## src/rtl/ranger_pkg.sv

```systemverilog
// Shared types and default timing for the ultrasonic ranger front-end.
// Defaults assume a 100 MHz clock.
package ranger_pkg;

    typedef enum logic [2:0] {
        IDLE,
        TRIG,
        WAIT_ECHO,
        MEASURE,
        DONE
    } state_t;

    localparam int DEF_PV_WIDTH            = 9;
    localparam int DEF_TRIG_CYCLES         = 1000;
    localparam int DEF_CYCLES_PER_CM       = 5800;
    localparam int DEF_ECHO_TIMEOUT_CYCLES = 3000000;
    localparam int DEF_MEAS_PERIOD_CYCLES  = 6000000;

    // Bits needed for a counter spanning 0..n-1, never narrower than one bit.
    function automatic int cnt_width(input int n);
        return (n <= 2) ? 1 : $clog2(n);
    endfunction

endpackage

```

## src/rtl/ultrasonic_ranger_if.sv

```systemverilog
// Measurement bus between the ranger (master) and the PID loop (slave).
// The ranger produces distance/valid/timeout/busy and consumes en.
interface ranger_if #(
    parameter int PV_WIDTH = ranger_pkg::DEF_PV_WIDTH
);
    logic                en;
    logic [PV_WIDTH-1:0] distance;
    logic                valid;
    logic                timeout;
    logic                busy;

    modport master (input en, output distance, valid, timeout, busy);
    modport slave  (output en, input distance, valid, timeout, busy);
endinterface

```

## src/rtl/sync_2ff.sv

```systemverilog
// Two-flop synchronizer for a single asynchronous input bit.
// Resets to 0 so a floating sensor pin looks idle after reset.
module sync_2ff (
    input  logic clk,
    input  logic reset_n,
    input  logic d,
    output logic q
);
    logic meta;

    // NOTE: sequential state uses non-blocking (<=) so both flops sample the pre-edge values.
    always_ff @(posedge clk or negedge reset_n) begin
        if (!reset_n) begin
            meta <= 1'b0;
            q    <= 1'b0;
        end else begin
            meta <= d;
            q    <= meta;
        end
    end
endmodule

```

## src/rtl/ultrasonic_ranger.sv

```systemverilog
// HC-SR04 style ranger: periodic trigger, echo pulse timing, cm conversion.
// valid strobes once per finished measurement and drives the PID clk_en.
module ultrasonic_ranger
    import ranger_pkg::*;
#(
    parameter int PV_WIDTH            = DEF_PV_WIDTH,
    parameter int TRIG_CYCLES         = DEF_TRIG_CYCLES,
    parameter int CYCLES_PER_CM       = DEF_CYCLES_PER_CM,
    parameter int ECHO_TIMEOUT_CYCLES = DEF_ECHO_TIMEOUT_CYCLES,
    parameter int MEAS_PERIOD_CYCLES  = DEF_MEAS_PERIOD_CYCLES
) (
    input  logic     clk,
    input  logic     reset_n,
    input  logic     echo,
    output logic     trig,
    ranger_if.master bus
);
    localparam int TRIG_W = cnt_width(TRIG_CYCLES);
    localparam int CYC_W  = cnt_width(CYCLES_PER_CM);
    localparam int TO_W   = cnt_width(ECHO_TIMEOUT_CYCLES);
    localparam int PER_W  = cnt_width(MEAS_PERIOD_CYCLES);

    localparam logic [PV_WIDTH-1:0] DIST_MAX  = '1;
    localparam logic [TRIG_W-1:0]   TRIG_LAST = TRIG_W'(TRIG_CYCLES - 1);
    localparam logic [CYC_W-1:0]    CYC_LAST  = CYC_W'(CYCLES_PER_CM - 1);
    localparam logic [TO_W-1:0]     TO_LAST   = TO_W'(ECHO_TIMEOUT_CYCLES - 1);
    localparam logic [PER_W-1:0]    PER_LAST  = PER_W'(MEAS_PERIOD_CYCLES - 1);

    logic                echo_s;
    logic [PER_W-1:0]    period_cnt;
    logic                start_tick;

    state_t              state_q, state_d;
    logic [TRIG_W-1:0]   trig_cnt_q, trig_cnt_d;
    logic [TO_W-1:0]     to_cnt_q, to_cnt_d;
    logic [CYC_W-1:0]    cyc_cnt_q, cyc_cnt_d;
    logic [PV_WIDTH-1:0] dist_cnt_q, dist_cnt_d;

    logic [CYC_W-1:0]    cyc_base, cyc_inc;
    logic [PV_WIDTH-1:0] dist_base, dist_inc;
    logic                to_last;
    logic                result_load, result_tmo;

    logic                trig_q, valid_q, timeout_q, busy_q;
    logic [PV_WIDTH-1:0] distance_q;

    sync_2ff u_echo_sync (
        .clk     (clk),
        .reset_n (reset_n),
        .d       (echo),
        .q       (echo_s)
    );

    always_ff @(posedge clk or negedge reset_n) begin
        if (!reset_n)                 period_cnt <= '0;
        else if (!bus.en)             period_cnt <= '0;
        else if (period_cnt == PER_LAST) period_cnt <= '0;
        else                          period_cnt <= period_cnt + 1'b1;
    end

    assign start_tick = bus.en && (period_cnt == '0);
    assign to_last    = (to_cnt_q == TO_LAST);

    // One echo-high clock: the first counted cycle starts from a clean (0,0) pair.
    always_comb begin
        cyc_base  = (state_q == WAIT_ECHO) ? '0 : cyc_cnt_q;
        dist_base = (state_q == WAIT_ECHO) ? '0 : dist_cnt_q;
        if (cyc_base == CYC_LAST) begin
            cyc_inc  = '0;
            dist_inc = (dist_base == DIST_MAX) ? DIST_MAX : dist_base + 1'b1;
        end else begin
            cyc_inc  = cyc_base + 1'b1;
            dist_inc = dist_base;
        end
    end

    // NOTE: every output of this block gets a default first, so no path can infer a latch.
    always_comb begin
        state_d     = state_q;
        trig_cnt_d  = trig_cnt_q;
        to_cnt_d    = to_cnt_q;
        cyc_cnt_d   = cyc_cnt_q;
        dist_cnt_d  = dist_cnt_q;
        result_load = 1'b0;
        result_tmo  = 1'b0;

        if (!bus.en) begin
            state_d    = IDLE;
            trig_cnt_d = '0;
            to_cnt_d   = '0;
            cyc_cnt_d  = '0;
            dist_cnt_d = '0;
        end else begin
            case (state_q)
                IDLE: begin
                    // A tick seen while echo is still high means the sensor is busy: skip it.
                    if (start_tick && !echo_s) begin
                        state_d    = TRIG;
                        trig_cnt_d = '0;
                    end
                end
                TRIG: begin
                    if (trig_cnt_q == TRIG_LAST) begin
                        state_d    = WAIT_ECHO;
                        trig_cnt_d = '0;
                        to_cnt_d   = '0;
                    end else begin
                        trig_cnt_d = trig_cnt_q + 1'b1;
                    end
                end
                WAIT_ECHO: begin
                    to_cnt_d = to_cnt_q + 1'b1;
                    if (echo_s) begin
                        state_d    = MEASURE;
                        cyc_cnt_d  = cyc_inc;
                        dist_cnt_d = dist_inc;
                    end else if (to_last) begin
                        state_d     = DONE;
                        result_load = 1'b1;
                        result_tmo  = 1'b1;
                    end
                end
                MEASURE: begin
                    to_cnt_d = to_cnt_q + 1'b1;
                    if (!echo_s) begin
                        state_d     = DONE;
                        result_load = 1'b1;
                    end else if (to_last) begin
                        state_d     = DONE;
                        result_load = 1'b1;
                        result_tmo  = 1'b1;
                    end else begin
                        cyc_cnt_d  = cyc_inc;
                        dist_cnt_d = dist_inc;
                    end
                end
                DONE: begin
                    state_d    = IDLE;
                    to_cnt_d   = '0;
                    cyc_cnt_d  = '0;
                    dist_cnt_d = '0;
                end
                default: state_d = IDLE;
            endcase
        end
    end

    always_ff @(posedge clk or negedge reset_n) begin
        if (!reset_n) begin
            state_q    <= IDLE;
            trig_cnt_q <= '0;
            to_cnt_q   <= '0;
            cyc_cnt_q  <= '0;
            dist_cnt_q <= '0;
        end else begin
            state_q    <= state_d;
            trig_cnt_q <= trig_cnt_d;
            to_cnt_q   <= to_cnt_d;
            cyc_cnt_q  <= cyc_cnt_d;
            dist_cnt_q <= dist_cnt_d;
        end
    end

    // Outputs are registered from the next state so they line up with the state they describe.
    always_ff @(posedge clk or negedge reset_n) begin
        if (!reset_n) begin
            trig_q     <= 1'b0;
            busy_q     <= 1'b0;
            valid_q    <= 1'b0;
            timeout_q  <= 1'b0;
            distance_q <= '0;
        end else begin
            trig_q  <= (state_d == TRIG);
            busy_q  <= (state_d != IDLE);
            valid_q <= result_load;
            if (result_load) begin
                distance_q <= result_tmo ? DIST_MAX : dist_cnt_q;
                timeout_q  <= result_tmo;
            end
        end
    end

    assign trig         = trig_q;
    assign bus.busy     = busy_q;
    assign bus.valid    = valid_q;
    assign bus.timeout  = timeout_q;
    assign bus.distance = distance_q;

endmodule

```

## src/flat_wrapper.sv

```systemverilog
// flat-port wrapper written by rule: the top's interface ports become plain ports
module ultrasonic_ranger_flat import ranger_pkg::*;
#(
    parameter int PV_WIDTH            = DEF_PV_WIDTH,
    parameter int TRIG_CYCLES         = DEF_TRIG_CYCLES,
    parameter int CYCLES_PER_CM       = DEF_CYCLES_PER_CM,
    parameter int ECHO_TIMEOUT_CYCLES = DEF_ECHO_TIMEOUT_CYCLES,
    parameter int MEAS_PERIOD_CYCLES  = DEF_MEAS_PERIOD_CYCLES
)
  (clk, reset_n, echo, trig, bus_en, bus_distance, bus_valid, bus_timeout, bus_busy);
  ranger_if #(.PV_WIDTH(PV_WIDTH)) bus_i ();
  input  logic clk;
  input  logic reset_n;
  input  logic echo;
  output logic trig;
  input wire logic [$bits(bus_i.en)-1:0] bus_en;
  output wire logic [$bits(bus_i.distance)-1:0] bus_distance;
  output wire logic [$bits(bus_i.valid)-1:0] bus_valid;
  output wire logic [$bits(bus_i.timeout)-1:0] bus_timeout;
  output wire logic [$bits(bus_i.busy)-1:0] bus_busy;
  assign bus_i.en = bus_en;
  assign bus_distance = bus_i.distance;
  assign bus_valid = bus_i.valid;
  assign bus_timeout = bus_i.timeout;
  assign bus_busy = bus_i.busy;
  ultrasonic_ranger #(.PV_WIDTH(PV_WIDTH), .TRIG_CYCLES(TRIG_CYCLES), .CYCLES_PER_CM(CYCLES_PER_CM), .ECHO_TIMEOUT_CYCLES(ECHO_TIMEOUT_CYCLES), .MEAS_PERIOD_CYCLES(MEAS_PERIOD_CYCLES)) u_core (.clk(clk), .reset_n(reset_n), .echo(echo), .trig(trig), .bus(bus_i));
endmodule
```

## config.mk

```make
export PLATFORM = ihp-sg13g2
export DESIGN_NAME = ultrasonic_ranger_flat
export DESIGN_NICKNAME = d
export VERILOG_FILES = /design/src/rtl/ranger_pkg.sv /design/src/rtl/ultrasonic_ranger_if.sv /design/src/rtl/sync_2ff.sv /design/src/rtl/ultrasonic_ranger.sv /design/src/flat_wrapper.sv
export SDC_FILE = /design/constraint.sdc
export NUM_CORES = 1
export LEC_CHECK = 0
export ABC_AREA = 1
export BUFFER_PORTS_ARGS = -buffer_cell sg13g2_buf_2
export CAP_MARGIN = 20
export CORE_MARGIN = 35
export CORE_UTILIZATION = 51
export CTS_CLUSTER_DIAMETER = 120
export CTS_CLUSTER_SIZE = 7
export DETAILED_ROUTE_END_ITERATION = 7
export GPL_ROUTABILITY_DRIVEN = 0
export PLACE_DENSITY = 0.73
export SETUP_SLACK_MARGIN = 0.5
export SLEW_MARGIN = 20
export SYNTH_ARGS = -nofsm -noshare
export SYNTH_HDL_FRONTEND = slang
export SYNTH_SLANG_ARGS = --single-unit
```

## constraint.sdc

```tcl
create_clock -name clk -period 1.6 [get_ports clk]
set_input_delay 0.16 -clock clk [delete_from_list [all_inputs] [get_ports clk]]
set_output_delay 0.16 -clock clk [all_outputs]
set_load 0.02 [all_outputs]
```

## ihp-sg13g2_excerpts/config.mk

```make
# Excerpt of ihp-sg13g2/config.mk
# The design's config.mk overrides what is set with ?=.
export DONT_USE_CELLS += \
sg13g2_lgcp_1 \
sg13g2_sighold \
sg13g2_slgcp_1 \
sg13g2_dfrbp_2
export MIN_ROUTING_LAYER    ?= Metal2
export MAX_ROUTING_LAYER    ?= Metal5
```

## ihp-sg13g2_excerpts/tech.lef

```lef
# Excerpt of ihp-sg13g2/lef/sg13g2_tech.lef
LAYER Metal1
  TYPE ROUTING ;
  DIRECTION HORIZONTAL ;
  PITCH 0.42 ;
  WIDTH 0.16 ;
END Metal1
LAYER Metal2
  TYPE ROUTING ;
  DIRECTION VERTICAL ;
  PITCH 0.48 ;
  WIDTH 0.20 ;
END Metal2
LAYER Metal3
  TYPE ROUTING ;
  DIRECTION HORIZONTAL ;
  PITCH 0.42 ;
  WIDTH 0.20 ;
END Metal3
LAYER Metal4
  TYPE ROUTING ;
  DIRECTION VERTICAL ;
  PITCH 0.48 ;
  WIDTH 0.20 ;
END Metal4
LAYER Metal5
  TYPE ROUTING ;
  DIRECTION HORIZONTAL ;
  PITCH 0.42 ;
  WIDTH 0.20 ;
END Metal5
# Excerpt of ihp-sg13g2/lef/sg13g2_stdcell.lef
SITE CoreSite
  CLASS CORE ;
  SIZE 0.48 BY 3.78 ;
END CoreSite
```

## ihp-sg13g2_excerpts/setRC.tcl

```tcl
# Excerpt of ihp-sg13g2/setRC.tcl
# kohm/um and pF/um, for estimates until the routed wires are extracted.
set_layer_rc -layer Metal2 -resistance 2.53519E-03 -capacitance 1.69121E-04
set_layer_rc -layer Metal3 -resistance 1.54329E-03 -capacitance 1.82832E-04
set_layer_rc -layer Metal4 -resistance 6.31424E-04 -capacitance 1.66454E-04
set_layer_rc -layer Metal5 -resistance 6.84051E-04 -capacitance 8.57431E-05
set_wire_rc -signal -resistance 2.07259E-03 -capacitance 1.73072E-04
set_wire_rc -clock -resistance 2.48603E-03 -capacitance 1.44812E-04
```

## ihp-sg13g2_excerpts/cells.lib

```liberty
/* An excerpt, not the whole library; the values are those that the flow read. It holds, for a
   selection of cell families, the type with the most instances after synthesis of the first run.
   Some cells of the worst setup path after layout of the first run are included. Delay tables are
   given for some arcs of that path, cut to the rows and columns near its slews and loads. Of an
   arc's conditions, only those that set its delay on the path are kept. Everything else is left
   out. */
/* ihp-sg13g2/lib/sg13g2_stdcell_typ_1p20V_25C.lib */
library (sg13g2_stdcell_typ_1p20V_25C) {
  delay_model : table_lookup;
  capacitive_load_unit (1,pf);
  leakage_power_unit : "1pW";
  time_unit : "1ns";
  voltage_unit : "1V";
  input_threshold_pct_fall : 50;
  input_threshold_pct_rise : 50;
  nom_temperature : 25;
  nom_voltage : 1.2;
  output_threshold_pct_fall : 50;
  output_threshold_pct_rise : 50;
  slew_lower_threshold_pct_fall : 20;
  slew_lower_threshold_pct_rise : 20;
  slew_upper_threshold_pct_fall : 80;
  slew_upper_threshold_pct_rise : 80;
  operating_conditions (sg13g2_stdcell_typ_1p20V_25C) {
    process : 1;
    temperature : 25;
    voltage : 1.2;
  }
  lu_table_template (TIMING_DELAY_7x7ds1) {
    variable_1 : input_net_transition;
    variable_2 : total_output_net_capacitance;
  }
  cell (sg13g2_a22oi_1) {
    area : 10.8486;
    pin (Y) {
      direction : "output";
      function : "!((A1*A2)+(B1*B2))";
      max_capacitance : 0.3;
      timing () {
        related_pin : "A2";
        timing_sense : negative_unate;
        timing_type : combinational;
        when : "(A1 * B1)";
        cell_fall (TIMING_DELAY_7x7ds1) {
          index_1 ("0.0186, 0.0966, 0.174");
          index_2 ("0.001, 0.0234, 0.039");
          values ( \
            "0.0483823, 0.143352, 0.207556", \
            "0.0785711, 0.180684, 0.24529", \
            "0.0991092, 0.213344, 0.280313" \
          );
        }
      }
    }
    pin (A1) {
      direction : "input";
      capacitance : 0.00310361;
    }
    pin (A2) {
      direction : "input";
      capacitance : 0.00309569;
    }
    pin (B1) {
      direction : "input";
      capacitance : 0.00303787;
    }
    pin (B2) {
      direction : "input";
      capacitance : 0.00301539;
    }
  }
  cell (sg13g2_buf_1) {
    area : 7.2576;
    pin (X) {
      direction : "output";
      function : "A";
      max_capacitance : 0.3;
      timing () {
        related_pin : "A";
        timing_sense : positive_unate;
        timing_type : combinational;
        cell_fall (TIMING_DELAY_7x7ds1) {
          index_1 ("0.0186, 0.0966");
          index_2 ("0.001, 0.0234");
          values ( \
            "0.0526983, 0.107891", \
            "0.0854813, 0.142136" \
          );
        }
      }
    }
    pin (A) {
      direction : "input";
      capacitance : 0.00226339;
    }
  }
  cell (sg13g2_dfrbpq_1) {
    area : 48.9888;
    cell_leakage_power : 510.516;
    pin (Q) {
      direction : "output";
      function : "IQ";
      max_capacitance : 0.3;
    }
    pin (CLK) {
      direction : "input";
      capacitance : 0.00276968;
    }
    pin (D) {
      direction : "input";
      capacitance : 0.00141962;
    }
    pin (RESET_B) {
      direction : "input";
      capacitance : 0.00508666;
    }
    ff (IQ,IQN) {
      clear : "RESET_B'";
      clocked_on : "CLK";
      next_state : "D";
    }
  }
  cell (sg13g2_dfrbpq_2) {
    area : 50.8032;
    pin (Q) {
      direction : "output";
      function : "IQ";
      max_capacitance : 0.6;
      timing () {
        related_pin : "CLK";
        timing_sense : non_unate;
        timing_type : rising_edge;
        cell_rise (TIMING_DELAY_7x7ds1) {
          index_1 ("0.0186, 0.0966, 0.174");
          index_2 ("0.001, 0.0468, 0.078");
          values ( \
            "0.167479, 0.239245, 0.282804", \
            "0.205028, 0.276785, 0.320311", \
            "0.230715, 0.302456, 0.345941" \
          );
        }
      }
    }
    pin (CLK) {
      direction : "input";
      capacitance : 0.00277906;
    }
    pin (D) {
      direction : "input";
      capacitance : 0.00142328;
    }
    pin (RESET_B) {
      direction : "input";
      capacitance : 0.00513072;
    }
    ff (IQ,IQN) {
      clear : "RESET_B'";
      clocked_on : "CLK";
      next_state : "D";
    }
  }
  cell (sg13g2_inv_1) {
    area : 5.4432;
    cell_leakage_power : 63.0032;
    pin (Y) {
      direction : "output";
      function : "!(A)";
      max_capacitance : 0.3;
    }
    pin (A) {
      direction : "input";
      capacitance : 0.00286745;
    }
  }
  cell (sg13g2_nand2_1) {
    area : 7.2576;
    cell_leakage_power : 81.2456;
    pin (Y) {
      direction : "output";
      function : "!(A*B)";
      max_capacitance : 0.3;
    }
    pin (A) {
      direction : "input";
      capacitance : 0.00288593;
    }
    pin (B) {
      direction : "input";
      capacitance : 0.00297812;
    }
  }
  cell (sg13g2_nand2_2) {
    area : 10.8864;
    pin (Y) {
      direction : "output";
      function : "!(A*B)";
      max_capacitance : 0.6;
      timing () {
        related_pin : "B";
        timing_sense : negative_unate;
        timing_type : combinational;
        cell_fall (TIMING_DELAY_7x7ds1) {
          index_1 ("0.0186, 0.0966");
          index_2 ("0.001, 0.0468, 0.078");
          values ( \
            "0.0335398, 0.133185, 0.199677", \
            "0.0573555, 0.170153, 0.237361" \
          );
        }
      }
    }
    pin (A) {
      direction : "input";
      capacitance : 0.00559162;
    }
    pin (B) {
      direction : "input";
      capacitance : 0.00571313;
    }
  }
  cell (sg13g2_nor2_1) {
    area : 7.2576;
    cell_leakage_power : 82.9235;
    pin (Y) {
      direction : "output";
      function : "!(A+B)";
      max_capacitance : 0.3;
    }
    pin (A) {
      direction : "input";
      capacitance : 0.00304068;
    }
    pin (B) {
      direction : "input";
      capacitance : 0.00291906;
    }
  }
  cell (sg13g2_nor2b_2) {
    area : 12.7008;
    pin (Y) {
      direction : "output";
      function : "!(A+!B_N)";
      max_capacitance : 0.6;
      timing () {
        related_pin : "A";
        timing_sense : negative_unate;
        timing_type : combinational;
        cell_rise (TIMING_DELAY_7x7ds1) {
          index_1 ("0.0186, 0.0966, 0.174");
          index_2 ("0.001, 0.0468, 0.078");
          values ( \
            "0.0307219, 0.166918, 0.257092", \
            "0.0513053, 0.202243, 0.292557", \
            "0.0617032, 0.235822, 0.327424" \
          );
        }
      }
    }
    pin (A) {
      direction : "input";
      capacitance : 0.00567165;
    }
    pin (B_N) {
      direction : "input";
      capacitance : 0.00268047;
    }
  }
  cell (sg13g2_o21ai_1) {
    area : 9.072;
    cell_leakage_power : 126.64;
    pin (Y) {
      direction : "output";
      function : "!((A1+A2)*B1)";
      max_capacitance : 0.3;
      timing () {
        related_pin : "A1";
        timing_sense : negative_unate;
        timing_type : combinational;
        cell_rise (TIMING_DELAY_7x7ds1) {
          index_1 ("0.0186, 0.0966, 0.174");
          index_2 ("0.001, 0.0234");
          values ( \
            "0.0668415, 0.223627", \
            "0.0953483, 0.256032", \
            "0.113884, 0.283765" \
          );
        }
      }
    }
    pin (A1) {
      direction : "input";
      capacitance : 0.00337155;
    }
    pin (A2) {
      direction : "input";
      capacitance : 0.0033406;
    }
    pin (B1) {
      direction : "input";
      capacitance : 0.00320963;
    }
  }
}
```

### Word-level counts from Yosys, hierarchy flattened

Index checks and enable logic that the tools add are counted.
W data, S select, Z words.

* output and inout port bits: 13
* word-level logic and storage cells: 86
* register bits after elaboration: 95

* eq/ne operators: 18
* add/subtract/negate cells: 5
* reduce and logical (&&, ||, !) cells: 10
* mux-type cells: 40

Operators by type and width (count)
* $mux W13: 6
* $mux W9: 8
* $pmux W22 S3: 1
* $mux W23: 2
* $mux W22: 2
* $pmux W13 S3: 1
* $mux W10: 3
* $pmux W9 S3: 1
* $add A23 B1 Y23 const B: 1
* $eq A23 B23 Y1 const B: 1
* $logic_not A23 Y1: 1
* $add A22 B1 Y22 const B: 1
* $eq A22 B22 Y1 const B: 1
* $pmux W10 S2: 1
* $mux W3: 6
* $add A13 B1 Y13 const B: 1
* $eq A13 B13 Y1 const B: 1
* $pmux W3 S4: 1
* $add A10 B1 Y10 const B: 1
* $eq A10 B10 Y1 const B: 1
* $add A9 B1 Y9 const B: 1
* $eq A9 B9 Y1 const B: 1
* $ne A3 B3 Y1 const B: 3
* $eq A3 B1 Y1 const B: 2
* 15 further kinds: 25

### Longest topological paths before layout

Gate-level depths: netlist of the first run.

* depth in word-level cells: 9
* depth in mapped cells: 16

### By module

Synthesis of the first run repeated with hierarchy kept, for this count alone.

* cell total of the unflattened synthesis: 584
* area total of the unflattened synthesis: 8636.4 um^2

By module, submodules not included
* ultrasonic_ranger: cells each 582, instances 1, area an instance 8538.4 um^2
* sync_2ff: cells each 2, instances 1, area an instance 98.0 um^2

### Least setup slack after synthesis of the first run

OpenSTA, ideal clock, no wires.

* kind: register to register
* start point: register u_core.state_q[2]
* end point: register u_core.cyc_cnt_q[12]
* stages on the path, launching flop included: 17
* path slack: -0.094 ns
* library setup time: 0.130 ns
* required time: 1.470 ns
* arrival time: 1.564 ns
* cells stage by stage: dfrbpq_1 > inv_2 > nand2_2 > nor2_1 > inv_1 > nand2_1 > nor3_2 > nand2_1 > nor2_1 > nand2_1 > nor2_1 > nand2_1 > nor2_1 > nand3_1 > o21ai_1 > nand3_1 > o21ai_1

* word-level cells in the longest chain between the ends: 8
* elaborated cells on any way between the ends: 17
* classes of those cells: add/sub (1); eq/ne (8); mux (7); reduce/logical (1)

Ends and longest elaborated chain
* start: declaration: line ultrasonic_ranger.sv:33 `state_t state_q, state_d;`
* start signal: assignment: line ultrasonic_ranger.sv:156 `state_q <= state_d;`
* $eq A3 B2 Y1: line ultrasonic_ranger.sv:66, ultrasonic_ranger.sv:94
* $mux W13: line ultrasonic_ranger.sv:66 `cyc_base = (state_q == WAIT_ECHO) ? '0 : cyc_cnt_q;`
* $add A13 B1 Y13 / $eq A13 B13 Y1 (equally long branches): line ultrasonic_ranger.sv:72, ultrasonic_ranger.sv:68
* $mux W13: line ultrasonic_ranger.sv:68 `if (cyc_base == CYC_LAST) begin`
* $mux W13: line ultrasonic_ranger.sv:128 `end else if (to_last) begin`
* $mux W13: line ultrasonic_ranger.sv:125 `if (!echo_s) begin`
* $pmux W13 S3: line ultrasonic_ranger.sv:94 `case (state_q)`
* $mux W13: line ultrasonic_ranger.sv:87 `if (!bus.en) begin`
* end signal: assignment: line ultrasonic_ranger.sv:159 `cyc_cnt_q <= cyc_cnt_d;`
* end: declaration: line ultrasonic_ranger.sv:36 `logic [CYC_W-1:0] cyc_cnt_q, cyc_cnt_d;`

Several ways; a longest one is shown, not always the timed one. The select of a mux whose other input is x is not followed.
A chain may end at the register's enable or synchronous reset.

### Worst setup path in the final report of the first run

* start point: register u_core.to_cnt_q[1]
* end point: register u_core.to_cnt_q[5]

* word-level cells in the longest chain between the ends: 3

Ends and longest elaborated chain
* start: declaration: line ultrasonic_ranger.sv:35 `logic [TO_W-1:0] to_cnt_q, to_cnt_d;`
* start signal: assignment: line ultrasonic_ranger.sv:158 `to_cnt_q <= to_cnt_d;`
* $add A22 B1 Y22: line ultrasonic_ranger.sv:112, ultrasonic_ranger.sv:124
* $pmux W22 S3: line ultrasonic_ranger.sv:94
* $mux W22: line ultrasonic_ranger.sv:87

Every way passes these cells.

### Cells and area after synthesis of the first run, for the excerpt's cell types

Cells by type
* inv_1: count 104, total area 566.1 um^2
* dfrbpq_1: count 94, total area 4604.9 um^2
* nor2_1: count 90, total area 653.2 um^2
* nand2_1: count 61, total area 442.7 um^2
* o21ai_1: count 41, total area 372.0 um^2
* a22oi_1: count 15, total area 162.7 um^2
* buf_1: count 9, total area 65.3 um^2
* nand2_2: count 4, total area 43.5 um^2
* nor2b_2: count 1, total area 12.7 um^2
* types not in the excerpt (15): count 164, total area 1622.1 um^2
* total: count 583, total area 8545.3 um^2

### Cell delays on the worst setup path of the routed design of the first run

Loads are pin plus wire capacitance. Wire resistance can move a delay away from a plain table lookup.

* kind: register to register
* clock arrival at the launching flip-flop: 0.3324 ns

Arc by arc
* dfrbpq_2: arc CLK -> Q, edge in and out rise -> rise, wire delay to the input 0.0000 ns, slew at the input 0.0342 ns, load 0.0146 pF, cell delay 0.1961 ns
* nand2_2: arc B -> Y, edge in and out rise -> fall, wire delay to the input 0.0003 ns, slew at the input 0.0428 ns, load 0.0098 pF, cell delay 0.0609 ns
* nor2b_2: arc A -> Y, edge in and out fall -> rise, wire delay to the input 0.0001 ns, slew at the input 0.0436 ns, load 0.0061 pF, cell delay 0.0530 ns
* nand3_1: arc A -> Y, edge in and out rise -> fall, wire delay to the input 0.0001 ns, slew at the input 0.0464 ns, load 0.0044 pF, cell delay 0.0746 ns
* buf_4: arc A -> X, edge in and out fall -> fall, wire delay to the input 0.0000 ns, slew at the input 0.0660 ns, load 0.0185 pF, cell delay 0.0973 ns
* buf_1: arc A -> X, edge in and out fall -> fall, wire delay to the input 0.0004 ns, slew at the input 0.0297 ns, load 0.0062 pF, cell delay 0.0703 ns
* buf_2: arc A -> X, edge in and out fall -> fall, wire delay to the input 0.0001 ns, slew at the input 0.0288 ns, load 0.0075 pF, cell delay 0.0745 ns
* buf_2: arc A -> X, edge in and out fall -> fall, wire delay to the input 0.0001 ns, slew at the input 0.0248 ns, load 0.0089 pF, cell delay 0.0746 ns
* buf_1: arc A -> X, edge in and out fall -> fall, wire delay to the input 0.0002 ns, slew at the input 0.0266 ns, load 0.0045 pF, cell delay 0.0647 ns
* buf_1: arc A -> X, edge in and out fall -> fall, wire delay to the input 0.0000 ns, slew at the input 0.0239 ns, load 0.0063 pF, cell delay 0.0680 ns
* buf_1: arc A -> X, edge in and out fall -> fall, wire delay to the input 0.0001 ns, slew at the input 0.0288 ns, load 0.0031 pF, cell delay 0.0622 ns
* buf_1: arc A -> X, edge in and out fall -> fall, wire delay to the input 0.0000 ns, slew at the input 0.0203 ns, load 0.0054 pF, cell delay 0.0644 ns
* buf_1: arc A -> X, edge in and out fall -> fall, wire delay to the input 0.0000 ns, slew at the input 0.0263 ns, load 0.0064 pF, cell delay 0.0693 ns
* buf_1: arc A -> X, edge in and out fall -> fall, wire delay to the input 0.0001 ns, slew at the input 0.0293 ns, load 0.0034 pF, cell delay 0.0632 ns
* buf_2: arc A -> X, edge in and out fall -> fall, wire delay to the input 0.0000 ns, slew at the input 0.0212 ns, load 0.0160 pF, cell delay 0.0822 ns
* buf_8: arc A -> X, edge in and out fall -> fall, wire delay to the input 0.0003 ns, slew at the input 0.0364 ns, load 0.0108 pF, cell delay 0.0750 ns
* buf_1: arc A -> X, edge in and out fall -> fall, wire delay to the input 0.0002 ns, slew at the input 0.0203 ns, load 0.0032 pF, cell delay 0.0588 ns
* buf_1: arc A -> X, edge in and out fall -> fall, wire delay to the input 0.0000 ns, slew at the input 0.0202 ns, load 0.0042 pF, cell delay 0.0612 ns
* buf_1: arc A -> X, edge in and out fall -> fall, wire delay to the input 0.0000 ns, slew at the input 0.0229 ns, load 0.0058 pF, cell delay 0.0663 ns
* buf_1: arc A -> X, edge in and out fall -> fall, wire delay to the input 0.0001 ns, slew at the input 0.0274 ns, load 0.0051 pF, cell delay 0.0665 ns
* o21ai_1: arc A1 -> Y, edge in and out fall -> rise, wire delay to the input 0.0000 ns, slew at the input 0.0256 ns, load 0.0056 pF, cell delay 0.1015 ns
* a22oi_1: arc A2 -> Y, edge in and out rise -> fall, wire delay to the input 0.0001 ns, slew at the input 0.0926 ns, load 0.0026 pF, cell delay 0.0843 ns

* arrival time: 2.0236 ns
* required time: 1.8082 ns
* path slack: -0.2153 ns

==> impl_metrics.tcl, run 1 <==
set metrics [dict create \
    synth_fp_nets 587 \
    crit_start "u_core.to_cnt_q[1]$_DFFE_PN0P_" \
    final_cell_count_no_fill 869 \
    num_rows 33 \
    slowest_stage "dfrbpq_2" \
    yosysMostFrequentCell "inv_1" \
    critPathKind "reg -> reg" \
    min_period_ns 1.815 \
    drive_above_1_share_pct 37.17 \
    setup_violations 54 \
    r2r_slack_ns -0.22 \
    clock-sinks 94 \
    ios 17 \
    htreeDepth 4 \
    antenna_found_initial 0 \
    grt_pass1_wl_mm 29.66 \
    cts_tree "built" \
    synth_cell_types 24 \
    synth_top_cell_by_area "dfrbpq_1" \
    antennaDiodeCount 0 \
    fin_ws_ns -0.2153 \
    seq_power_share_pct 65.1 \
    wl_metal2_mm 11.27 \
    p_int_uw 4166 \
    drt_iter0_markers 408 \
    p_per_area_nw_per_um2 400.0 \
    drc 0 \
    crit_path_start_kind "flop" \
    synth_common_cells "inv_1 (104), dfrbpq_1 (94), nor2_1 (90)" \
    final_nets 860 \
    rsz0062_at_grt "true" \
    p_leak_uw 0.3357 \
    arrival_ns 2.02 \
    grt_pass1_vias 4836 \
    violations "max-fanout violations, negative setup slack" \
    cts_max_path_buffers 2 \
    synth_top_area_share_pct 53.89 \
    place_ws_ns -0.06656 \
    clock_latency_ns 0.34 \
    r2r_cells 21 \
    groute.usage.overall_pct 6.226 \
    crit_top_cell "buf_1" \
    portBuffers 16 \
    fin_worst_skew_ns 0.005303 \
    pwr-share-comb_pct 5.8 \
    cp-end-kind "flop" \
    clkTransAtPathRegs_ns 0.04 \
    slew_viol_final 0 \
    irDropWorstVdd_v 0.007312 \
    yosys-top-cells-area "dfrbpq_1 (54%), nor2_1 (7.6%), inv_1 (6.6%)" \
    synth_seq_cells 94 \
    synth_seq_area_share_pct 53.89 \
    p_sw_share_pct 15.81 \
    die-area_um2 39780 \
    core_um2 16110 \
    wl_per_cell_um 23.41 \
    cts-buffers-inserted 17 \
    grt_overflow 0 \
    area_growth_pct 44.78 \
    relSlewSlack_pct 86.50 \
    p_switching_uw 782.5 \
    grt_max_degree 17 \
    initial_core_util_pct 53.06 \
    worstPathMaxFanout 2 \
    drv_cap 0 \
    via_count 5207 \
    synth_cells 583 \
    yosys_warnings 1 \
    path_cells "nand2_2 -> nor2b_2 -> nand3_1 -> buf_4 -> buf_1 -> buf_2 -> buf_2 -> buf_1 -> buf_1 -> buf_1 -> buf_1 -> buf_1 -> buf_1 -> buf_2 -> buf_8 -> buf_1 -> buf_1 -> buf_1 -> buf_1 -> o21ai_1 -> a22oi_1" \
    endpoint "u_core.to_cnt_q[5]$_DFFE_PN0P_" \
    dr.pass1.iters 5 \
    finalCritPeriodShare_pct 113.5 \
    routed_via_density 5.992 \
    cts_root_buf "buf_4" \
    hpwl_mm 11.31 \
    tns_ns -3.072 \
    worst_path_largest_cell_delay_ns 0.20 \
    reg2reg_to "u_core.to_cnt_q[5]$_DFFE_PN0P_" \
    avgSynthCellArea_um2 14.66 \
    run_status "finished, violations left" \
    hold_class "in -> async" \
    n_tap_cell 0 \
    whs_ns 0.07583 \
    fp.dieW_um 199.4 \
    finalHoldViolCount 0 \
    dp_cells 651 \
    tightest_slew_ns 0.3384 \
    synthFlopType "dfrbpq_1" \
    pwr-share-clk_pct 29.1 \
    metal4_length_mm 1.492 \
    netlist_area_um2 8546 \
    timing.fmax_ghz 0.5509 \
    drtAntennaViolNets 0 \
    crit_required_ns 1.81 \
    r2r_start "u_core.to_cnt_q[1]$_DFFE_PN0P_" \
    die_h_um 199.4 \
    drt-total-wl_mm 20.34 \
    dr_wl_metal3_mm 7.577 \
    drv_fanout 1 \
]
[cell type report]
type | count | area [µm²]
Clock buffer | 30 | 486.3
Clock inverter | 2 | 10.89
Fill cell | 623 | 3734
Inverter | 107 | 704.0
Multi-Input combinational cell | 373 | 4050
Sequential cell | 94 | 4639
Timing Repair Buffer | 263 | 2482
[cells by family after synthesis]
kind of cell / Yosys count / share of synthesized area, %
AND/OR/NAND/NOR: 284 / 28.28
AO/OA/AOI/OAI: 85 / 9.463
XOR/XNOR: 4 / 0.6795
flip-flops: 94 / 53.89
buffers and inverters: 116 / 7.686
[metrics by stage]
stage / area (µm²) / total power [µW] / utilization [%]
6_report: 12370 / 4949 / 76.82
5_1_grt: 12370 / 5075 / 76.82
4_1_cts: 11520 / 4910 / 71.52
3_5_place_dp: 9348 / 3430 / 58.04
3_3_place_gp: 9348 / 3425 / 58.04
2_1_floorplan: 8885 / 3349 / -
[what timing repair did]
action,CTS,global route
hold buffers,1,0
pin swaps,58,59
setup endpoints to repair,84,89
cloned,0,0
setup buffers,144,41
gates resized for setup,126,104
hold endpoints to repair,1,0
[power groups by stage]
stage	registers [µW]	clock network (µW)	logic (µW)
floorplan	3250	0	98.4
global placement	3250	0	178
detailed placement	3250	0	182
CTS	3220	1460	235
global route	3220	1550	307
finish	3220	1440	287
[registers in the layout, summed over array words and instances, names as in the netlist]
name / flops
u_core.bus.busy: 1
u_core.bus.distance: 9
u_core.bus.timeout: 1
u_core.cyc_cnt_q: 13
u_core.dist_cnt_q: 9
u_core.period_cnt: 23
u_core.state_q: 3
u_core.to_cnt_q: 22
u_core.trig: 1
u_core.trig_cnt_q: 10
u_core.u_echo_sync.meta: 1
u_core.u_echo_sync.q: 1
[cells in the final DEF, fill, tap and decap left out, types with 15 or more instances in the layout]
cell type	Yosys	final
nor2_1	90	41
nand2_1	61	23
nand2_2	4	42
nand4_1	15	15
inv_2	2	26
nor2_2	0	49
o21ai_1	41	41
dfrbpq_1	94	75
buf_8	0	35
buf_2	0	61
dfrbpq_2	0	19
inv_1	104	72
nor3_2	6	40
a22oi_1	15	15
buf_1	9	188
nand3_1	26	26
[routing by layer]
metal	GRT usage, %	share of wire (%)	vias to the layer above
Metal2	16.78	55	2393
Metal1	-	-	2553
Metal4	0.4866	7.3	0
Metal3	8.581	37	261
Metal5	0	0	-
[worst min-delay path by stage]
| stage | end | cells past startpoint |
|---|---|---|
| after floorplan | u_core.u_echo_sync.q$_DFF_PN0_ | 0 |
| after global placement | u_core.u_echo_sync.q$_DFF_PN0_ | 0 |
| after detailed placement | u_core.u_echo_sync.q$_DFF_PN0_ | 0 |
| after CTS | u_core.bus.distance[2]$_DFFE_PN0P_ | 1 |
| after global routing | u_core.bus.distance[2]$_DFFE_PN0P_ | 1 |
| final | u_core.bus.distance[2]$_DFFE_PN0P_ | 1 |
[critical path, delay by kind of cell, from the launching register on]
family	cells	cell delay (ns)
buf+inv	16	1.10
flops	1	0.20
simple gates	3	0.18
compound gates	2	0.18
No activity file was read; power rests on OpenSTA's default activity.
==> run 2, diff against run 1 <==
Settings changed: PLACE_DENSITY 0.73 to 0.7.
Clock period 1.6 ns to 1.95 ns, I/O delays scaled along.
==> run 2 against run 1 <==
Effect of this change: the run ends with max-fanout violations unresolved; core utilization shrank 3.2 points; via count grew 2.9%; global-route usage shrank 0.11 points; maximum frequency grew 1.0%; sequential power shrank 18%; power shrank 18%.
==> impl_metrics.tcl, run 2 (same netlist as run 1, synthesis figures left out) <==
set metrics [dict create \
    cts-buffers-inserted 17 \
    die_h_um 199.4 \
    cp-end-kind "flop" \
    tns_ns 0 \
    n_tap_cell 0 \
    clock-sinks 94 \
    grt_overflow 0 \
    arrival_ns 2.02 \
    layout_commonest_cell "buf_1" \
    die-area_um2 39780 \
    drv_cap 0 \
    r2r_start "u_core.state_q[2]$_DFF_PN0_" \
    crit_family "buffers and inverters" \
    final_nets 855 \
    num_rows 33 \
    r2r_cells 20 \
    p_int_uw 3398 \
    drtAntennaViolNets 0 \
    irDropWorstVdd_v 0.004652 \
    worstPathMaxFanout 4 \
    place_ws_ns 0.1111 \
    finalHoldViolCount 0 \
    timing.fmax_ghz 0.5566 \
    reg2reg_to "u_core.cyc_cnt_q[2]$_DFFE_PN0P_" \
    htreeDepth 4 \
    drive_above_1_share_pct 28.04 \
    critPathBufInv 14 \
    cts_max_path_buffers 2 \
    cts_tree "built" \
    finalCritPeriodShare_pct 92.13 \
    hold_class "in -> reg" \
    dr.pass1.iters 4 \
    antenna_found_initial 0 \
    clock_latency_ns 0.34 \
    portBuffers 16 \
    crit_required_ns 2.17 \
    initial_core_util_pct 53.06 \
    violations "max-fanout violations" \
    fp.dieW_um 199.4 \
    antennaDiodeCount 0 \
    via_count 5358 \
    groute.usage.overall_pct 6.116 \
    r2r_slack_ns 0.15 \
    p_per_area_nw_per_um2 342.7 \
    hpwl_mm 10.87 \
    largest_reg_flops 23 \
    crit_path_start_kind "flop" \
    seq_power_share_pct 65.0 \
    min_from "bus_en" \
    path_cells "inv_4 -> nand2_2 -> nor2_2 -> buf_2 -> nor3_2 -> nand2_2 -> buf_1 -> buf_1 -> buf_2 -> buf_2 -> buf_1 -> buf_1 -> buf_1 -> buf_2 -> buf_1 -> buf_2 -> buf_2 -> buf_1 -> o21ai_1 -> o21ai_1" \
    holdPathEnd "u_core.period_cnt[21]$_DFF_PN0_" \
    rsz0062_at_grt "true" \
    ios 17 \
    cts_root_buf "buf_4" \
    p_leak_uw 0.3563 \
    seq_area_um2 4625 \
    grt_pass1_vias 4751 \
    routed_via_density 6.209 \
    clkTransAtPathRegs_ns 0.04 \
    fin_ws_ns 0.1535 \
    fin_worst_skew_ns 0.006677 \
    drt_iter0_markers 506 \
    pwr-share-comb_pct 5.3 \
    critPathKind "reg -> reg" \
    power_uw 4062 \
    mostFrequentLayoutCells "buf_1 (199), inv_1 (85), dfrbpq_1 (83), buf_2 (51), nor2_1 (50)" \
    drv_fanout 1 \
    multi_input_area_um2 3821 \
    top_regs "u_core.period_cnt (23), u_core.to_cnt_q (22), u_core.cyc_cnt_q (13)" \
    core_um2 16110 \
    hold_depth 3 \
    crit_top_cell "buf_1" \
    relSlewSlack_pct 90.17 \
    tightest_slew_ns 0.2465 \
    min_period_ns 1.796 \
    wl_per_cell_um 24.41 \
    drt-total-wl_mm 21.06 \
    slowest_stage "dfrbpq_2" \
    drc 0 \
    p_sw_share_pct 16.35 \
    run_status "finished, violations left" \
    grt_pass1_wl_mm 28.92 \
    pwr-share-clk_pct 29.7 \
    slew_viol_final 0 \
    fillers 662 \
    setup_violations 0 \
    grt_max_degree 17 \
    p_switching_uw 664.0 \
    worst_path_largest_cell_delay_ns 0.21 \
    top_register "u_core.period_cnt" \
    area_growth_pct 38.71 \
]
==> run 2: cell count changes in the layout (fill, tap and decap cells not counted), sizes merged <==
cell / before / now
buf: 292 / 286
==> run 2: power by group through the flow <==
stage	Clock [µW]	Sequential (µW)	Combinational (µW)
detailed placement	0	2660	143
floorplan	0	2660	71.2
CTS	1210	2640	183
global route	1280	2640	236
finish	1210	2640	216
global placement	0	2660	140
==> run 2: stage by stage <==
stage	util, %	std cells	hold WS [ns]	cell area (µm²)
after global placement	55.81	627	0.2025	8989
after CTS	67.92	812	0.05229	10940
final	73.59	863	0.06833	11850
after floorplan	-	583	0.1836	8647
after detailed placement	55.81	627	0.1974	8989
after global routing	73.59	863	0.05726	11850
==> run 2: area by class of cell <==
type                       count  share of cell area, %
clock buffer                  29                  4.041
inverter                     107                  5.648
timing repair buffer         258                  18.97
clock inverter                 2                0.09184
sequential                    94                  39.02
multi-input combinational    373                  32.24
==> run 2: worst min-delay path, stage by stage <==
cell	delay, ns
buf_2	0.09
nand2_1	0.05
nor2_1	0.04
==> run 2: worst max path at each step <==
stage               slack, ns  depth (start not counted)                          endpoint                            from
detailed placement       0.11                         11   u_core.period_cnt[22]$_DFF_PN0_  u_core.period_cnt[1]$_DFF_PN0_
global placement         0.23                         11   u_core.period_cnt[22]$_DFF_PN0_  u_core.period_cnt[1]$_DFF_PN0_
floorplan                0.29                         11   u_core.period_cnt[22]$_DFF_PN0_  u_core.period_cnt[1]$_DFF_PN0_
global route             0.06                         17  u_core.cyc_cnt_q[12]$_DFFE_PN0P_     u_core.state_q[2]$_DFF_PN0_
finish                   0.15                         20   u_core.cyc_cnt_q[2]$_DFFE_PN0P_     u_core.state_q[2]$_DFF_PN0_
CTS                      0.24                         12   u_core.period_cnt[22]$_DFF_PN0_  u_core.period_cnt[1]$_DFF_PN0_
==> run 2: metal layers <==
layer / up-vias / track usage [%] / wire length (µm)
Metal5: - / 0 / 42
Metal4: 5 / 0.4534 / 2475
Metal3: 369 / 8.895 / 8083
Metal2: 2450 / 15.91 / 10460
Metal1: 2534 / - / -
==> run 2: what timing repair did <==
item                                   CTS  global route
setup buffers                          153            51
setup endpoints to repair               61            79
hold buffers                             1             0
resized for setup                       81           117
endpoints found under the hold margin    1             0
pin swaps                               56            55
cloned                                   0             0
==> run 3, diff against run 2 <==
Settings changed: SYNTH_HIERARCHICAL from default to 1.
==> run 3 against run 2 <==
Effect of this change: synthesized area is 1.1% higher; sequential share of layout area decreased by 0.26 points; largest cell class unchanged; the flow still finishes with violations (max-fanout violations); critical path type unchanged; highest routed layer unchanged; non-clock buffer count up 9.
==> impl_metrics.tcl, run 3 <==
set metrics [dict create \
    run_status "finished, violations left" \
    violations "max-fanout violations" \
    layout_commonest_cell "buf_1" \
    drt-total-wl_mm 20.27 \
    crit_required_ns 2.17 \
    drt_iter0_markers 322 \
    irDropWorstVdd_v 0.005486 \
    tns_ns 0 \
    top_register "u_core/period_cnt" \
    drv_cap 0 \
    yosysMostFrequentCell "dfrbpq_1" \
    rsz0062_at_grt "true" \
    drtAntennaViolNets 0 \
    synth_cell_types 30 \
    relSlewSlack_pct 88.35 \
    synthFlopType "dfrbpq_1" \
    grt_overflow 0 \
    avgSynthCellArea_um2 14.79 \
    p_per_area_nw_per_um2 335.3 \
    synth_top_area_share_pct 53.32 \
    grt_max_degree 17 \
    yosys_warnings 5 \
    clkTransAtPathRegs_ns 0.04 \
    whs_ns 0.04257 \
    drive_above_1_share_pct 26.87 \
    n_tap_cell 0 \
    tightest_slew_ns 0.2920 \
    fp.dieW_um 200.1 \
    netlist_area_um2 8637 \
    grt_pass1_wl_mm 28.39 \
    r2r_cells 19 \
    dr.pass1.iters 5 \
    r2r_slack_ns 0.17 \
    reg2reg_to "u_core/cyc_cnt_q[3]$_DFFE_PN0P_" \
    fin_worst_skew_ns 0.01116 \
    hpwl_mm 10.66 \
    setup_violations 0 \
    grt_pass1_vias 4810 \
    initial_core_util_pct 53.23 \
    min_from "bus_en" \
    die-area_um2 40050 \
    synth_top_cell_by_area "dfrbpq_1" \
    finalHoldViolCount 0 \
    synth_fp_nets 588 \
    clock_latency_ns 0.35 \
    crit_path_start_kind "flop" \
    antennaDiodeCount 0 \
    cts-buffers-inserted 17 \
    largest_reg_flops 23 \
    cts_root_buf "buf_4" \
    cts_max_path_buffers 2 \
    groute.usage.overall_pct 5.900 \
    cts_tree "built" \
    portBuffers 16 \
    arrival_ns 2.00 \
    hold_depth 3 \
    final_nets 863 \
    slowest_stage "dfrbpq_2" \
    critPathKind "reg -> reg" \
    drv_fanout 1 \
    p_leak_uw 0.3634 \
    crit_top_cell "buf_1" \
    crit_start "u_core/state_q[2]$_DFF_PN0_" \
    worst_path_largest_cell_delay_ns 0.20 \
    drc 0 \
    yosys-top-cells-area "dfrbpq_1 (53%), nor2_1 (7.7%), inv_1 (5.8%)" \
    power_uw 4002 \
    top_regs "u_core/period_cnt (23), u_core/to_cnt_q (22), u_core/cyc_cnt_q (13)" \
    die_h_um 200.1 \
    mostFrequentLayoutCells "buf_1 (206), dfrbpq_1 (82), inv_1 (75), nor2_1 (66), buf_2 (50)" \
    min_period_ns 1.785 \
    place_ws_ns 0.02951 \
    via_count 5310 \
    slew_viol_final 0 \
    r2r_start "u_core/state_q[2]$_DFF_PN0_" \
    synth_seq_area_share_pct 53.32 \
    wl_per_cell_um 23.27 \
    path_cells "inv_2 -> nand2_2 -> nor2_2 -> buf_8 -> nor3_2 -> buf_1 -> buf_1 -> buf_1 -> buf_1 -> buf_1 -> buf_1 -> buf_1 -> buf_1 -> buf_1 -> buf_1 -> buf_2 -> a21oi_2 -> o21ai_1 -> o21ai_1" \
    fin_ws_ns 0.1654 \
    hold_class "in -> reg" \
    finalCritPeriodShare_pct 91.52 \
    cp-end-kind "flop" \
    synth_seq_cells 94 \
    routed_via_density 6.096 \
    num_rows 33 \
    core_um2 16230 \
    htreeDepth 4 \
    synth_common_cells "dfrbpq_1 (94), inv_1 (92), nor2_1 (92)" \
    holdPathEnd "u_core/period_cnt[21]$_DFF_PN0_" \
    synth_cells 584 \
    clock-sinks 94 \
    ios 17 \
    worstPathMaxFanout 5 \
    antenna_found_initial 0 \
    timing.fmax_ghz 0.5604 \
    area_growth_pct 38.21 \
]
-- run 3: changes by cell type in the layout (fill, tap and decap cells not counted), moves of 6 or more --
cell     delta
nor3_2     +12
nor2_1     +16
nor2_2     -10
inv_1      -10
nor2b_1     +8
nand2_1     +9
buf_1       +7
inv_4       -6
nand2_2     -9
a22oi_1    -11
-- run 3: per-layer routing --
layer	share of wire (%)	wire, µm	up-vias	global-route usage [%]
Metal5	0.43	87	-	0
Metal4	11	2205	7	0.2206
Metal3	37	7438	354	8.490
Metal2	52	10540	2410	15.69
Metal1	-	-	2539	-
-- run 3: per-stage QoR --
stage               cell area [µm²]  util [%]  instances
floorplan                      8662         -        584
global placement               9014     55.55        628
detailed placement             9014     55.55        628
CTS                           10930     67.37        815
global route                  11940     73.57        871
finish                        11940     73.57        871
-- run 3: report_power, final --
part	switching [µW]	total, µW	internal (µW)
Combinational	115	184	68.7
Clock	506	1200	692
Sequential	12.1	2620	2610
-- run 3: worst max-delay path by stage --
stage                                           end  slack, ns
detailed placement  u_core/to_cnt_q[20]$_DFFE_PN0P_       0.03
CTS                 u_core/to_cnt_q[20]$_DFFE_PN0P_       0.29
floorplan           u_core/period_cnt[22]$_DFF_PN0_       0.39
global placement    u_core/to_cnt_q[20]$_DFFE_PN0P_       0.12
global route        u_core/to_cnt_q[10]$_DFFE_PN0P_       0.03
finish              u_core/cyc_cnt_q[3]$_DFFE_PN0P_       0.17
-- run 3: logic make-up after synthesis --
| family | Yosys count | share of synthesized area (%) |
|---|---|---|
| AND/OR/NAND/NOR | 300 | 30.21 |
| XOR/XNOR | 4 | 0.6723 |
| multiplexers | 1 | 0.2101 |
| flip-flops | 94 | 53.32 |
| AO/OA/AOI/OAI | 78 | 8.465 |
| buffers and inverters | 107 | 7.122 |
-- run 3: area by class of cell --
class | instances | area, µm²
Clock buffer | 29 | 479.0
Inverter | 96 | 586.1
Sequential cell | 94 | 4627
Clock inverter | 2 | 10.89
Fill cell | 641 | 4289
Timing Repair Buffer | 267 | 2370
Multi-Input combinational cell | 383 | 3865
-- run 3: what timing repair did --
item                       4_1_cts  5_1_grt
setup buffers                  155       56
hold buffers                     1        0
gates cloned                     0        0
setup endpoints to repair       56       71
resized for setup               68      117
pin swaps                       41       59
hold endpoints to repair         1        0
-- run 3: worst max-delay path, delay by kind of cell (launching register included) --
family / cells / cell delay, ns
buf+inv: 13 / 0.95
simple gates: 3 / 0.20
flops: 1 / 0.20
compound gates: 3 / 0.26
